===== src/rtl/debug_scan_pkg.sv =====
// Shared types and constants for the debug scanner.
// The checksum word (see DEBUG_SCAN_CHECKSUM_EN in debug_scanner) uses CHK_ADDR.
package debug_scan_pkg;

    typedef enum logic [2:0] {
        StIdle,
        StStepHi,
        StStepLo,
        StSettle,
        StCapture,
        StSend,
        StDone
    } state_e;

    localparam int unsigned NUM_WORDS = 64;
    localparam logic [6:0]  CHK_ADDR  = 7'h7F;
    localparam logic [6:0]  LAST_ADDR = 7'(NUM_WORDS - 1);

endpackage


===== src/rtl/debug_step_pulser.sv =====
// Generates one debug_step pulse: STEP_CYCLES high, then STEP_CYCLES low.
// pulse_done marks the final cycle of each phase so the caller can track high/low.
module debug_step_pulser #(
    parameter int unsigned STEP_CYCLES = 4
) (
    input  logic clk,
    input  logic rst,
    input  logic trigger,
    output logic debug_step,
    output logic pulse_done
);

    localparam int unsigned CntW = (STEP_CYCLES > 1) ? $clog2(STEP_CYCLES) : 1;
    localparam logic [CntW-1:0] CntLast = CntW'(STEP_CYCLES - 1);

    logic            active_q;
    logic            lo_q;
    logic [CntW-1:0] cnt_q;

    assign pulse_done = active_q && (cnt_q == CntLast);

    always_ff @(posedge clk) begin
        if (!rst) begin
            active_q   <= 1'b0;
            lo_q       <= 1'b0;
            cnt_q      <= '0;
            debug_step <= 1'b0;
        end else if (!active_q) begin
            if (trigger) begin
                active_q   <= 1'b1;
                lo_q       <= 1'b0;
                cnt_q      <= '0;
                debug_step <= 1'b1;
            end
        end else if (cnt_q == CntLast) begin
            cnt_q <= '0;
            if (!lo_q) begin
                lo_q       <= 1'b1;
                debug_step <= 1'b0;
            end else begin
                active_q <= 1'b0;
                lo_q     <= 1'b0;
            end
        end else begin
            cnt_q <= cnt_q + 1'b1;
        end
    end

endmodule


===== src/rtl/debug_scanner.sv =====
// Freezes the core, optionally single-steps it, then sweeps debug_addr 0..63 streaming each word.
// Define DEBUG_SCAN_CHECKSUM_EN to append an XOR checksum word at CHK_ADDR.
module debug_scanner
    import debug_scan_pkg::*;
#(
    parameter int unsigned STEP_CYCLES   = 4,
    parameter int unsigned SETTLE_CYCLES = 1
) (
    input  logic        clk,
    input  logic        rst,
    input  logic        start,
    input  logic        step_en,
    input  logic        halt,
    output logic        debug_en,
    output logic        debug_step,
    output logic [6:0]  debug_addr,
    input  logic [31:0] debug_data,
    output logic        out_valid,
    input  logic        out_ready,
    output logic [6:0]  out_addr,
    output logic [31:0] out_data,
    output logic        out_last,
    output logic        busy,
    output logic        done
);

`ifdef DEBUG_SCAN_CHECKSUM_EN
    localparam bit ChkEn = 1'b1;
    logic [31:0] chk_q;
`else
    localparam bit ChkEn = 1'b0;
`endif

    localparam int unsigned SetW = (SETTLE_CYCLES > 1) ? $clog2(SETTLE_CYCLES) : 1;

    state_e          state_q;
    logic [SetW-1:0] settle_cnt_q;
    logic            settle_done;
    logic            step_trigger;
    logic            pulse_done;

    // A zero settle count still spends one cycle in SETTLE.
    assign settle_done  = (SETTLE_CYCLES <= 1) || (settle_cnt_q == SetW'(SETTLE_CYCLES - 1));
    assign step_trigger = (state_q == StIdle) && start && step_en;
    assign busy         = (state_q != StIdle);
    assign debug_en     = halt | busy;

    debug_step_pulser #(
        .STEP_CYCLES (STEP_CYCLES)
    ) u_pulser (
        .clk        (clk),
        .rst        (rst),
        .trigger    (step_trigger),
        .debug_step (debug_step),
        .pulse_done (pulse_done)
    );

    always_ff @(posedge clk) begin
        if (!rst) begin
            state_q      <= StIdle;
            settle_cnt_q <= '0;
            debug_addr   <= '0;
            out_valid    <= 1'b0;
            out_addr     <= '0;
            out_data     <= '0;
            out_last     <= 1'b0;
            done         <= 1'b0;
`ifdef DEBUG_SCAN_CHECKSUM_EN
            chk_q        <= '0;
`endif
        end else begin
            done <= 1'b0;
            case (state_q)
                StIdle: begin
                    if (start) begin
                        debug_addr   <= '0;
                        settle_cnt_q <= '0;
                        state_q      <= step_en ? StStepHi : StSettle;
`ifdef DEBUG_SCAN_CHECKSUM_EN
                        chk_q        <= '0;
`endif
                    end
                end
                StStepHi: begin
                    if (pulse_done) state_q <= StStepLo;
                end
                StStepLo: begin
                    if (pulse_done) begin
                        debug_addr   <= '0;
                        settle_cnt_q <= '0;
                        state_q      <= StSettle;
                    end
                end
                StSettle: begin
                    if (settle_done) state_q <= StCapture;
                    else             settle_cnt_q <= settle_cnt_q + 1'b1;
                end
                StCapture: begin
                    out_data  <= debug_data;
                    out_addr  <= debug_addr;
                    out_valid <= 1'b1;
                    out_last  <= !ChkEn && (debug_addr == LAST_ADDR);
`ifdef DEBUG_SCAN_CHECKSUM_EN
                    chk_q     <= chk_q ^ debug_data;
`endif
                    state_q   <= StSend;
                end
                StSend: begin
                    if (out_ready) begin
`ifdef DEBUG_SCAN_CHECKSUM_EN
                        if (out_addr == CHK_ADDR) begin
                            out_valid  <= 1'b0;
                            debug_addr <= '0;
                            done       <= 1'b1;
                            state_q    <= StDone;
                        end else if (out_addr == LAST_ADDR) begin
                            // Checksum word follows back-to-back; out_valid stays high.
                            out_addr <= CHK_ADDR;
                            out_data <= chk_q;
                            out_last <= 1'b1;
                        end else begin
                            out_valid    <= 1'b0;
                            debug_addr   <= debug_addr + 7'd1;
                            settle_cnt_q <= '0;
                            state_q      <= StSettle;
                        end
`else
                        if (out_addr == LAST_ADDR) begin
                            out_valid  <= 1'b0;
                            debug_addr <= '0;
                            done       <= 1'b1;
                            state_q    <= StDone;
                        end else begin
                            out_valid    <= 1'b0;
                            debug_addr   <= debug_addr + 7'd1;
                            settle_cnt_q <= '0;
                            state_q      <= StSettle;
                        end
`endif
                    end
                end
                StDone: begin
                    state_q <= StIdle;
                end
                default: begin
                    state_q <= StIdle;
                end
            endcase
        end
    end

endmodule


===== config.mk =====
export PLATFORM = asap7
export DESIGN_NAME = debug_scanner
export DESIGN_NICKNAME = d
export VERILOG_FILES = /design/src/rtl/debug_scan_pkg.sv /design/src/rtl/debug_step_pulser.sv /design/src/rtl/debug_scanner.sv
export SDC_FILE = /design/constraint.sdc
export NUM_CORES = 1
export LEC_CHECK = 0
export ABC_AREA = 1
export BUFFER_PORTS_ARGS = -buffer_cell BUFx4_ASAP7_75t_R
export CORE_AREA = 0.5 0.5 10.5 10.7
export CORNER = TC
export CTS_CLUSTER_SIZE = 30
export DETAILED_ROUTE_END_ITERATION = 8
export DIE_AREA = 0 0 11 11.2
export REMOVE_ABC_BUFFERS = 1
export SETUP_SLACK_MARGIN = 20.0
export SKIP_CTS_REPAIR_TIMING = 1
export SLEW_MARGIN = 20
export SYNTH_ARGS = -nofsm -noshare
export SYNTH_HDL_FRONTEND = slang
export SYNTH_SLANG_ARGS = --single-unit

===== constraint.sdc =====
# times in ps, capacitances in fF
create_clock -name clk -period 330 [get_ports clk]
set_input_delay 16.5 -clock clk [delete_from_list [all_inputs] [get_ports clk]]
set_output_delay 16.5 -clock clk [all_outputs]
set_load 1 [all_outputs]

==> results by group, run 1 <==
STA
  – Worst Skew: 5.05 ps
  – Minimum clock period: approximately 280 ps
  – Period Utilization, post-route: between 80 and 90%
  – Final setup violation count: 0
  – Tightest Pin Transition: about 120 ps
  – RSZ-0062 raised after global routing: false
  – Setup_tns: 0 ps
  – Final hold vios: 0
  – Slew HR: between 60% and 70%
  – Max Slew Vio Count: 0
  – FMAX: around 3600 MHz

Placement
  – PortBufs: 89
  – Routability cong.: between 0.5 and 0.6
  – Final HPWL DP: about 540 um
  – Placed cell count: ~460
  – Placement Cell Area: around 49 um^2

Yosys
  – Syn avg cell area: 0.125 um^2
  – Synthesized area: approximately 38 um^2
  – Yosys warnings: 1
  – Top post-synthesis cells by count: OA21x2, INVx1, DFFHQNx1
  – Post-synthesis register bit count: 57
  – Synth unique cells: 25
  – Most used DFF post-synth: DFFHQNx1
  – XOR/XNOR Fraction of Synth Area: 1.25%
  – Synth area leader: DFFHQNx1
  – Count leader, synth: OA21x2
  – Largest family of logic cells by synthesized area: compound AO/OA/AOI/OAI gates
  – Post-synthesis simple-gate area fraction: 13.8%
  – Post-synthesis adder-cell area fraction: 0%
  – Mapped Cells: slightly above 300
  – Synth top area share: between 40% and 50%
  – Sequential area share after synthesis: between 40% and 50%
  – Async S/R FF share, synth: 0%
  – Synth area leaders: DFFHQNx1, OA21x2, INVx1
  – Complex-gate fraction of the synthesized area: between 30% and 40%

Worst setup path
  – Critical path endpoint: out_data[11]
  – CP delay by family, top: buffers and inverters
  – CP most frequent cell: OA21x2
  – CP startpoint kind: flip-flop
  – Cell at the slowest stage of the critical path: DFFHQNx1
  – CP Capture Type: flip-flop
  – R2R setup slack: about 50 ps
  – Critical Path Source: state_q[2]
  – CP max stage delay: approximately 84 ps
  – CP max FO: 41
  – CP Data Arrival Time: approximately 330 ps
  – Crit path depth: 6
  – Required @ worst endpoint: 379 ps
  – Worst-case reg-to-reg path depth: 6
  – Worst reg2reg endpoint: out_data[11]
  – Worst Path Buf+Inv: 3
  – Kind of critical path: reg -> reg
  – Critical R2R Launch: state_q[2]
  – Critical path, cell by cell: INVx1, AND3x1, BUFx3, OA21x2, OA21x2, BUFx2

Routing
  – Vias per Instance: around 5.7
  – Final wirelength: 801 um
  – Pre-antenna DRT Iters: 4
  – 1st-iter DRT viols: 46
  – Routed vias: about 3100
  – Drt wl/cell: 1.46 um
  – DRC viols: 0
  – WL M2: between 300 and 400 um
  – M3 WL: 356 um
  – Routed M4 length: between 60 and 70 um
  – Post-DRT Antenna Nets: 0

Clock tree
  – CTS tree: built
  – Clock Tree Root: BUFx2
  – CTS max path bufs: 2
  – H-tree depth: 3
  – Num Clock Sinks: 57
  – Num CTS Buffers: 9
  – Clock insertion delay at the later pin of the skew report: between 60 and 70 ps
  – Reg clk slew, reported paths: 29 ps

Run status
  – Status: finished clean

GRT
  – Grt ovf: 0
  – Gr usage total: between 7 and 8%
  – Vias in the first global route: 2710
  – Global-route wire length before repair: approximately 1200 um
  – Largest net degree at the start of global routing: 42

Floorplanning
  – Die Ht: between 10 and 15 um
  – # IOs: 90
  – Row count: 37
  – Die area: roughly 120 um^2
  – Die Wd: around 11 um
  – Core area: approximately 99 um^2
  – Starting density of the core: between 30% and 40%

Power
  – Overall power: ~450 uW
  – P_leak: approximately 0.061 uW
  – PwrDens: 8100 nW/um^2
  – Peak supply drop: about 2600 uV

Final layout
  – Non-Filler Instances: between 500 and 600
  – Area growth syn-to-layout: 44.6%
  – Final net count: ~500
  – Diode count: 0
  – Layout cell share with drive strength beyond 1: between 50% and 60%
  – Final Cell Area: approximately 56 um^2

Job
  – Max-cap viol count: 0

Worst hold path
  – Depth of the worst hold-timing path: 4
  – Hold Crit Class: in -> reg
cell type report:
| class | count | area (um^2) |
|---|---|---|
| fillers | 562 | 43.6 |
| repair buffers | 165 | 14.8 |
| multi-input cells | 169 | 17.7 |
| inverters | 67 | 2.97 |
| flip-flops and latches | 57 | 16.6 |
| clock buffers | 14 | 1.33 |
| clock inverters | 1 | 0.0729 |
| well taps | 74 | 2.16 |
per-layer routing:
metal	up-vias	part of all wire, %	global-route usage (%)
M7	-	0	0
M6	0	0	0
M5	0	3.4	2.95
M4	46	8.6	2.80
M3	140	44	13.5
M2	1611	43	18.5
M1	1298	-	-
how the worst min path moves through the flow:
| stage | from | endpoint |
|---|---|---|
| global placement | out_ready | done |
| finish | step_en | u_pulser.debug_step |
| global route | step_en | u_pulser.debug_step |
| detailed placement | out_ready | done |
| CTS | debug_data[27] | out_data[27] |
| floorplan | rst | state_q[0] |
kinds of logic (layout without fill, tap and decap cells):
kind of cell    Yosys count  in the layout
xor+xnor                  3              3
flops                    57             57
buf+inv                  82            247
compound gates          114            114
simple gates             52             52
placed cells by master (no fill, tap or decap), types with 2 or more instances in the layout:
| cell | netlist | final |
|---|---|---|
| BUFx4 | 0 | 89 |
| OA21x2 | 80 | 80 |
| BUFx2 | 14 | 80 |
| INVx1 | 64 | 64 |
| DFFHQNx1 | 57 | 57 |
| NAND2x1 | 17 | 17 |
| OAI21x1 | 11 | 11 |
| AOI21x1 | 11 | 11 |
| NOR2x1 | 10 | 10 |
| AO21x1 | 9 | 9 |
| NOR2x2 | 6 | 6 |
| AND3x1 | 5 | 5 |
| NAND2x2 | 4 | 4 |
| OR3x1 | 4 | 4 |
| BUFx4f | 0 | 4 |
| BUFx3 | 0 | 4 |
| INVx2 | 3 | 3 |
| AND2x2 | 2 | 2 |
| XOR2x2 | 2 | 2 |
registers in the layout (all words and copies together), names as in the netlist, 2 cells and up:
name	cells
debug_addr	7
out_data	32
u_pulser.cnt_q	2
out_addr	7
state_q	3
per-stage QoR:
stage / utilization [%] / setup WS (ps) / hold WS (ps)
final: 56.0 / 50.5 / 6.52
after global routing: 56.0 / 39.6 / 2.45
after CTS: 50.8 / 53.3 / -21.6
after detailed placement: 49.4 / 54.5 / 50.8
after global placement: 49.4 / 58.3 / 51.0
after floorplan: - / -114 / 17.0
power breakdown:
part / internal, uW / switching, uW
Sequential: 215 / 6.69
Clock: 62.9 / 75.0
Combinational: 50.2 / 40.9
worst reg2reg max path, stage by stage (launching register included):
cell	delay, ps
DFFHQNx1	84
INVx1	19
AND3x1	30
BUFx3	55
OA21x2	41
OA21x2	21
BUFx2	18
(Power assumes the default switching activity.)
==> run 2, diff against run 1 <==
- PLACE_DENSITY: not set -> 0.66
- clock period: 330 -> 240 ps (I/O delays scaled with it)
==> run 2 against run 1 <==
Net effect:
- the flow now finishes with violations (setup timing)
- global-route usage up 0.22 points
- register-to-register slack worse by 55 ps
- sequential share of layout area down 1.6 points
- largest cell class unchanged
==> results by group, run 2 (synthesized netlist as in run 1, its figures left out) <==
Worst setup path
  – Worst-case reg-to-reg path depth: 7 (+1)
  – Crit path depth: 7 (+1)
  – Critical path, cell by cell: BUFx3, INVx1, AND3x2, INVx2, BUFx6f, NAND2x1, AND3x1
  – CP Data Arrival Time: 293 ps (-36 ps)
  – CP delay by family, top: buffers and inverters
  – CP max stage delay: 75 ps (-9 ps)
  – Required @ worst endpoint: 288 ps (-91 ps)
  – Cell at the slowest stage of the critical path: DFFHQNx2
  – R2R setup slack: -4 ps (-55 ps)
  – CP startpoint kind: flip-flop
  – Critical path endpoint: out_last
  – CP Capture Type: flip-flop
  – Critical R2R Launch: state_q[2]
  – Critical Path Source: state_q[2]
  – CP max FO: 14 (-66%)
  – Worst Path Buf+Inv: 4 (+1)
  – Worst reg2reg endpoint: out_last
  – Kind of critical path: reg -> reg

Floorplanning
  – Die area: 123 um^2 (unchanged)
  – Die Ht: 11.2 um (unchanged)
  – Die Wd: 11 um (unchanged)
  – # IOs: 90 (unchanged)
  – Row count: 37 (unchanged)
  – Core area: 99.3 um^2 (unchanged)
  – Starting density of the core: 38.8% (unchanged)

Final layout
  – Area growth syn-to-layout: 52.8%
  – Non-Filler Instances: 570 (+4.2%)
  – Layout cell share with drive strength beyond 1: 63.1% (+3.9 points)
  – Most flops, register: out_data
  – Commonest non-fill, non-tap cell in the layout: BUFx4
  – Commonest non-fill, non-tap cells in the layout: BUFx4, OA21x2, BUFx2
  – Largest register FFs: 32 (unchanged)
  – Final net count: 529 (+4.3%)
  – Largest regs: out_data: 32 flops, debug_addr: 7 flops, out_addr: 7 flops
  – Diode count: 0 (unchanged)

Clock tree
  – Reg clk slew, reported paths: 29 ps (about the same)
  – Clock insertion delay at the later pin of the skew report: 61 ps (about the same)
  – H-tree depth: 3 (unchanged)
  – Clock Tree Root: BUFx2
  – Num Clock Sinks: 57 (unchanged)
  – CTS max path bufs: 2 (unchanged)
  – Num CTS Buffers: 9 (unchanged)
  – CTS tree: built

Worst hold path
  – Hold Crit Class: in -> reg
  – Depth of the worst hold-timing path: 5 (+1)

STA
  – Slew HR: 64.6% (+1.0 points)
  – Setup_tns: -29.6 ps (-29.6 ps)
  – Minimum clock period: 244 ps (-35.3 ps)
  – Tightest Pin Transition: 113 ps (-3.19 ps)
  – Final setup violation count: 16 (+16)
  – Max Slew Vio Count: 0 (unchanged)
  – Final setup margin: -4.26 ps (-54.7 ps)
  – Period Utilization, post-route: 102% (+17 points)
  – Worst Skew: 5.39 ps (+0.339 ps)
  – FMAX: 4090 MHz (+14%)
  – RSZ-0062 raised after global routing: true
  – Final hold vios: 0 (unchanged)

Job
  – Max-cap viol count: 0 (unchanged)

Power
  – Net Sw Frac: 26.0% (-1.2 points)
  – Clock Power Share: 31.6% (+1.0 points)
  – Pint: 501 uW (+53%)
  – PwrDens: 11500 nW/um^2 (+42%)
  – P_leak: 0.0669 uW (+10%)
  – Comb pwr share: 23.7% (+3.5 points)
  – Switching power: 176 uW (+43%)
  – Power share of the sequential group: 44.7% (-4.5 points)
  – Peak supply drop: 3560 uV (+39%)

Placement
  – Worst slack, placed: -8.29 ps (-62.7 ps)
  – PortBufs: 89 (unchanged)
  – Final HPWL DP: 567 um (+5.2%)
  – Routability cong.: 0.507 (+0.66%)
  – Placed cell count: 475 (+3.0%)

GRT
  – Grt ovf: 0 (unchanged)
  – Largest net degree at the start of global routing: 36 (-14%)
  – Gr usage total: 7.90% (+0.22 points)
  – Global-route wire length before repair: 1240 um (+3.0%)
  – Vias in the first global route: 2616 (-3.5%)

Run status
  – Failing checks: setup timing
  – Status: finished with violations

Routing
  – DRC viols: 0 (unchanged)
  – Pre-antenna DRT Iters: 2 (-2)
  – Vias per Instance: 5.71 (+0.99%)
  – Drt wl/cell: 1.52 um (+3.6%)
  – Routed vias: 3257 (+5.2%)
  – 1st-iter DRT viols: 24 (-48%)
  – Post-DRT Antenna Nets: 0 (unchanged)
  – Final wirelength: 865 um (+8.0%)
==> run 2: changes by cell type in the layout (fill, tap and decap cells not counted), sizes merged <==
cell | before | now
BUF | 179 | 203
INV | 68 | 67
==> run 2: worst min-delay path: stages <==
cell	delay (ps)
BUFx2	13
BUFx4	22
INVx1	12
NAND2x2	15
AOI21x1	10
==> run 2: cell type report <==
cell class / instances / area, um^2
Multi-Input combinational cell: 169 / 17.9
Tap cell: 74 / 2.16
Clock buffer: 16 / 1.65
Fill cell: 498 / 40.5
Timing Repair Buffer: 187 / 17.4
Sequential cell: 57 / 16.7
Inverter: 67 / 3.06
==> run 2: metrics by stage <==
step	util (%)	hold WS, ps	instance area, um^2	total power (uW)
6_report	59.2	5.52	58.8	677
5_1_grt	59.2	2.14	58.8	697
4_1_cts	52.4	-25.7	52.0	637
3_5_place_dp	50.7	46.2	50.3	432
3_3_place_gp	50.7	46.4	50.3	432
2_1_floorplan	-	12.5	37.3	379
==> run 2: worst min-delay path by stage <==
stage                       end  slack (ps)          start
floorplan            state_q[0]          12            rst
global placement           done          46      out_ready
detailed placement         done          46      out_ready
CTS                 out_data[8]         -26  debug_data[8]
global route         state_q[2]           2      out_ready
finish               state_q[2]           6      out_ready
==> run 2: layer usage <==
metal | routed length, um | vias up | global-route usage [%]
M7 | 0 | - | 0
M6 | 0 | 0 | 0
M5 | 27 | 0 | 2.98
M4 | 81 | 48 | 2.57
M3 | 404 | 143 | 13.8
M2 | 352 | 1723 | 19.6
M1 | - | 1343 | -
==> run 2: power by group through the flow <==
stage | Combinational, uW | Sequential (uW) | Clock (uW)
after floorplan | 62.5 | 316 | 0
after global placement | 117 | 315 | 0
after detailed placement | 117 | 315 | 0
after CTS | 118 | 303 | 216
after global routing | 167 | 303 | 227
final | 160 | 303 | 214
==> run 3, diff against run 2 <==
- CORE_AREA: 0.5 0.5 10.5 10.7 -> 0.5 0.5 10.6 10.8
- DIE_AREA: 0 0 11 11.2 -> 0 0 11.1 11.3
- SYNTH_HIERARCHICAL: not set -> 1
- SYNTH_MINIMUM_KEEP_SIZE: not set -> 0
==> run 3 against run 2 <==
Net effect:
- the flow still finishes with violations (setup timing)
- flip-flop and latch count did not move
- non-clock buffer count decreased by 6
- clock skew is 0.58 ps higher
- synthesized area rose by 2.7%
- largest power group unchanged
==> results by group, run 3 <==
Power
  – P_leak: 0.0671 uW (+0.31%)
  – Net Sw Frac: 31.0% (+5.0 points)
  – Overall power: 816 uW (+21%)
  – Pint: 563 uW (+12%)
  – Peak supply drop: 5350 uV (+50%)
  – PwrDens: 13900 nW/um^2 (+21%)
  – Power share of the sequential group: 40.5% (-4.2 points)
  – Comb pwr share: 35.8% (+12 points)
  – Clock Power Share: 23.7% (-7.9 points)
  – Switching power: 253 uW (+44%)

Worst setup path
  – Critical R2R Launch: u_pulser/cnt_q[1]
  – Worst reg2reg endpoint: debug_addr[1]
  – Critical path, cell by cell: INVx8, NAND2x2, INVx3, NOR2x1, OAI21x1, NAND3x2, INVx4, NAND2x1, AOI21x1
  – Required @ worst endpoint: 285 ps (-4 ps)
  – CP max stage delay: 75 ps (about the same)
  – Worst-case reg-to-reg path depth: 9 (+2)
  – Critical Path Source: u_pulser/cnt_q[1]
  – Cell at the slowest stage of the critical path: DFFHQNx1
  – Kind of critical path: reg -> reg
  – CP Capture Type: flip-flop
  – CP startpoint kind: flip-flop
  – R2R setup slack: -3 ps (about the same)
  – CP max FO: 8 (-6)
  – CP Data Arrival Time: 287 ps (-5 ps)

Job
  – Max-cap viol count: 0 (unchanged)

Worst hold path
  – Hold Crit Class: in -> reg
  – Depth of the worst hold-timing path: 2 (-3)
  – Worst Hold Endpoint: out_valid
  – Min-delay src: rst

STA
  – Max Slew Vio Count: 0 (unchanged)
  – Period Utilization, post-route: 101% (-0.61 points)
  – Minimum clock period: 243 ps (-1.46 ps)
  – Final setup violation count: 1 (-15)
  – Worst Skew: 5.97 ps (+0.581 ps)
  – Slew HR: 71.8% (+7.2 points)
  – Final setup margin: -2.80 ps (+1.46 ps)
  – Final hold vios: 0 (unchanged)
  – RSZ-0062 raised after global routing: true
  – FMAX: 4120 MHz (+0.60%)
  – Tightest Pin Transition: 90.1 ps (-23.2 ps)
  – Setup_tns: -2.80 ps (+26.8 ps)

Clock tree
  – Reg clk slew, reported paths: 30 ps (about the same)
  – Clock insertion delay at the later pin of the skew report: 61 ps (about the same)
  – H-tree depth: 3 (unchanged)
  – Num CTS Buffers: 9 (unchanged)
  – CTS max path bufs: 2 (unchanged)
  – Clock Tree Root: BUFx2
  – CTS tree: built
  – Num Clock Sinks: 57 (unchanged)

Yosys
  – Mapped Cells: 316 (+2.6%)
  – Async S/R FF share, synth: 0% (unchanged)
  – Yosys warnings: 33 (+32)
  – Synthesized area: 39.5 um^2 (+2.7%)
  – Synth unique cells: 27 (+8.0%)
  – Sequential area share after synthesis: 42.1% (-1.1 points)
  – Top post-synthesis cells by count: OA21x2, INVx1, DFFHQNx1
  – Synth area leaders: DFFHQNx1, OA21x2, INVx1
  – Most used DFF post-synth: DFFHQNx1
  – Count leader, synth: OA21x2
  – Synth area leader: DFFHQNx1
  – Synth top area share: 42.1% (-1.1 points)
  – Post-synthesis register bit count: 57 (unchanged)
  – Syn avg cell area: 0.125 um^2 (about the same)

Run status
  – Failing checks: setup timing
  – Status: finished with violations

GRT
  – Grt ovf: 0 (unchanged)
  – Gr usage total: 7.83% (-0.072 points)
  – Largest net degree at the start of global routing: 31 (-14%)
  – Global-route wire length before repair: 1240 um (+0.32%)
  – Vias in the first global route: 2803 (+7.1%)

Final layout
  – Area growth syn-to-layout: 48.9%
  – Final design utilization: 57.1% (-2.2 points)
  – Commonest non-fill, non-tap cell in the layout: BUFx4
  – Final Cell Area: 58.8 um^2 (about the same)
  – Area of the multi-input gates: 18.4 um^2 (+2.6%)
  – Final net count: 531 (+0.38%)
  – Most flops, register: out_data
  – Layout cell share with drive strength beyond 1: 60.2% (-2.9 points)
  – Largest regs: out_data: 32 flops, debug_addr: 7 flops, out_addr: 7 flops
  – Diode count: 0 (unchanged)
  – Commonest non-fill, non-tap cells in the layout: BUFx4, OA21x2, BUFx2
  – Storage element area: 16.6 um^2 (-0.18%)
  – Largest register FFs: 32 (unchanged)
  – Filler instances: 573 (+15%)

Routing
  – Post-DRT Antenna Nets: 0 (unchanged)
  – Pre-antenna DRT Iters: 2 (unchanged)
  – Final wirelength: 819 um (-5.3%)
  – DRC viols: 0 (unchanged)
  – Vias per Instance: 5.59 (-2.2%)
  – Routed vias: 3208 (-1.5%)
  – 1st-iter DRT viols: 40 (+67%)
  – Drt wl/cell: 1.43 um (-6.0%)

Placement
  – Worst slack, placed: 1.30 ps (+9.59 ps)
  – Routability cong.: 0.542 (+7.0%)
  – Placement Cell Area: 51.5 um^2 (+2.3%)
  – PortBufs: 89 (unchanged)
  – Final HPWL DP: 562 um (-0.90%)

Floorplanning
  – Die area: 125 um^2 (+1.8%)
  – Die Ht: 11.3 um (+0.89%)
  – Core area: 103 um^2 (+3.8%)
  – # IOs: 90 (unchanged)
  – Die Wd: 11.1 um (+0.91%)
  – Row count: 38 (+2.7%)
  – Starting density of the core: 38.3% (-0.42 points)
[run 3: cells by family after synthesis]
logic type,Yosys count,synth area share [%]
AND/OR/NAND/NOR,64,16.7
flip-flops,57,42.1
buffers and inverters,84,11.4
XOR/XNOR,3,1.22
AO/OA/AOI/OAI,108,28.6
[run 3: cell type report]
cell class                      instances  share of cell area [%]
Multi-Input combinational cell        175                    31.2
Timing Repair Buffer                  181                    28.6
Sequential cell                        57                    28.3
Inverter                               69                    5.65
Tap cell                               76                    3.77
Clock buffer                           15                    2.38
Clock inverter                          1                   0.124
[run 3: worst max-delay path, delay by kind of cell, from the launching register on]
| kind | cells | cell delay [ps] |
|---|---|---|
| buf+inv | 3 | 39 |
| simple gates | 4 | 65 |
| compound gates | 2 | 45 |
| flops | 1 | 75 |
[run 3: how the worst max path moves through the flow]
stage	endpoint	slack (ps)	depth (start not counted)
finish	debug_addr[1]	-3	9
global route	debug_addr[1]	-12	9
CTS	debug_addr[1]	-4	8
detailed placement	debug_addr[5]	1	8
global placement	out_data[6]	6	5
floorplan	out_addr[0]	-96	4
[run 3: metal layers]
metal	global-route usage (%)	vias up	wire (um)
M7	0	-	0
M6	0	0	0
M5	3.85	0	35
M4	2.55	64	51
M3	15.1	157	391
M2	17.0	1645	341
M1	-	1342	-
[run 3: stage by stage]
stage | hold slack [ps] | instances
6_report | 3.84 | 574
5_1_grt | 0.794 | 574
4_1_cts | -25.7 | 501
3_5_place_dp | 46.9 | 485
3_3_place_gp | 46.9 | 485
2_1_floorplan | 12.5 | 301
[run 3: power groups by stage]
stage	sequential (uW)	clock (uW)	combinational, uW
after floorplan	354	0	159
after CTS	331	196	263
final	331	193	292
after global routing	331	206	306
after global placement	344	0	261
after detailed placement	344	0	262
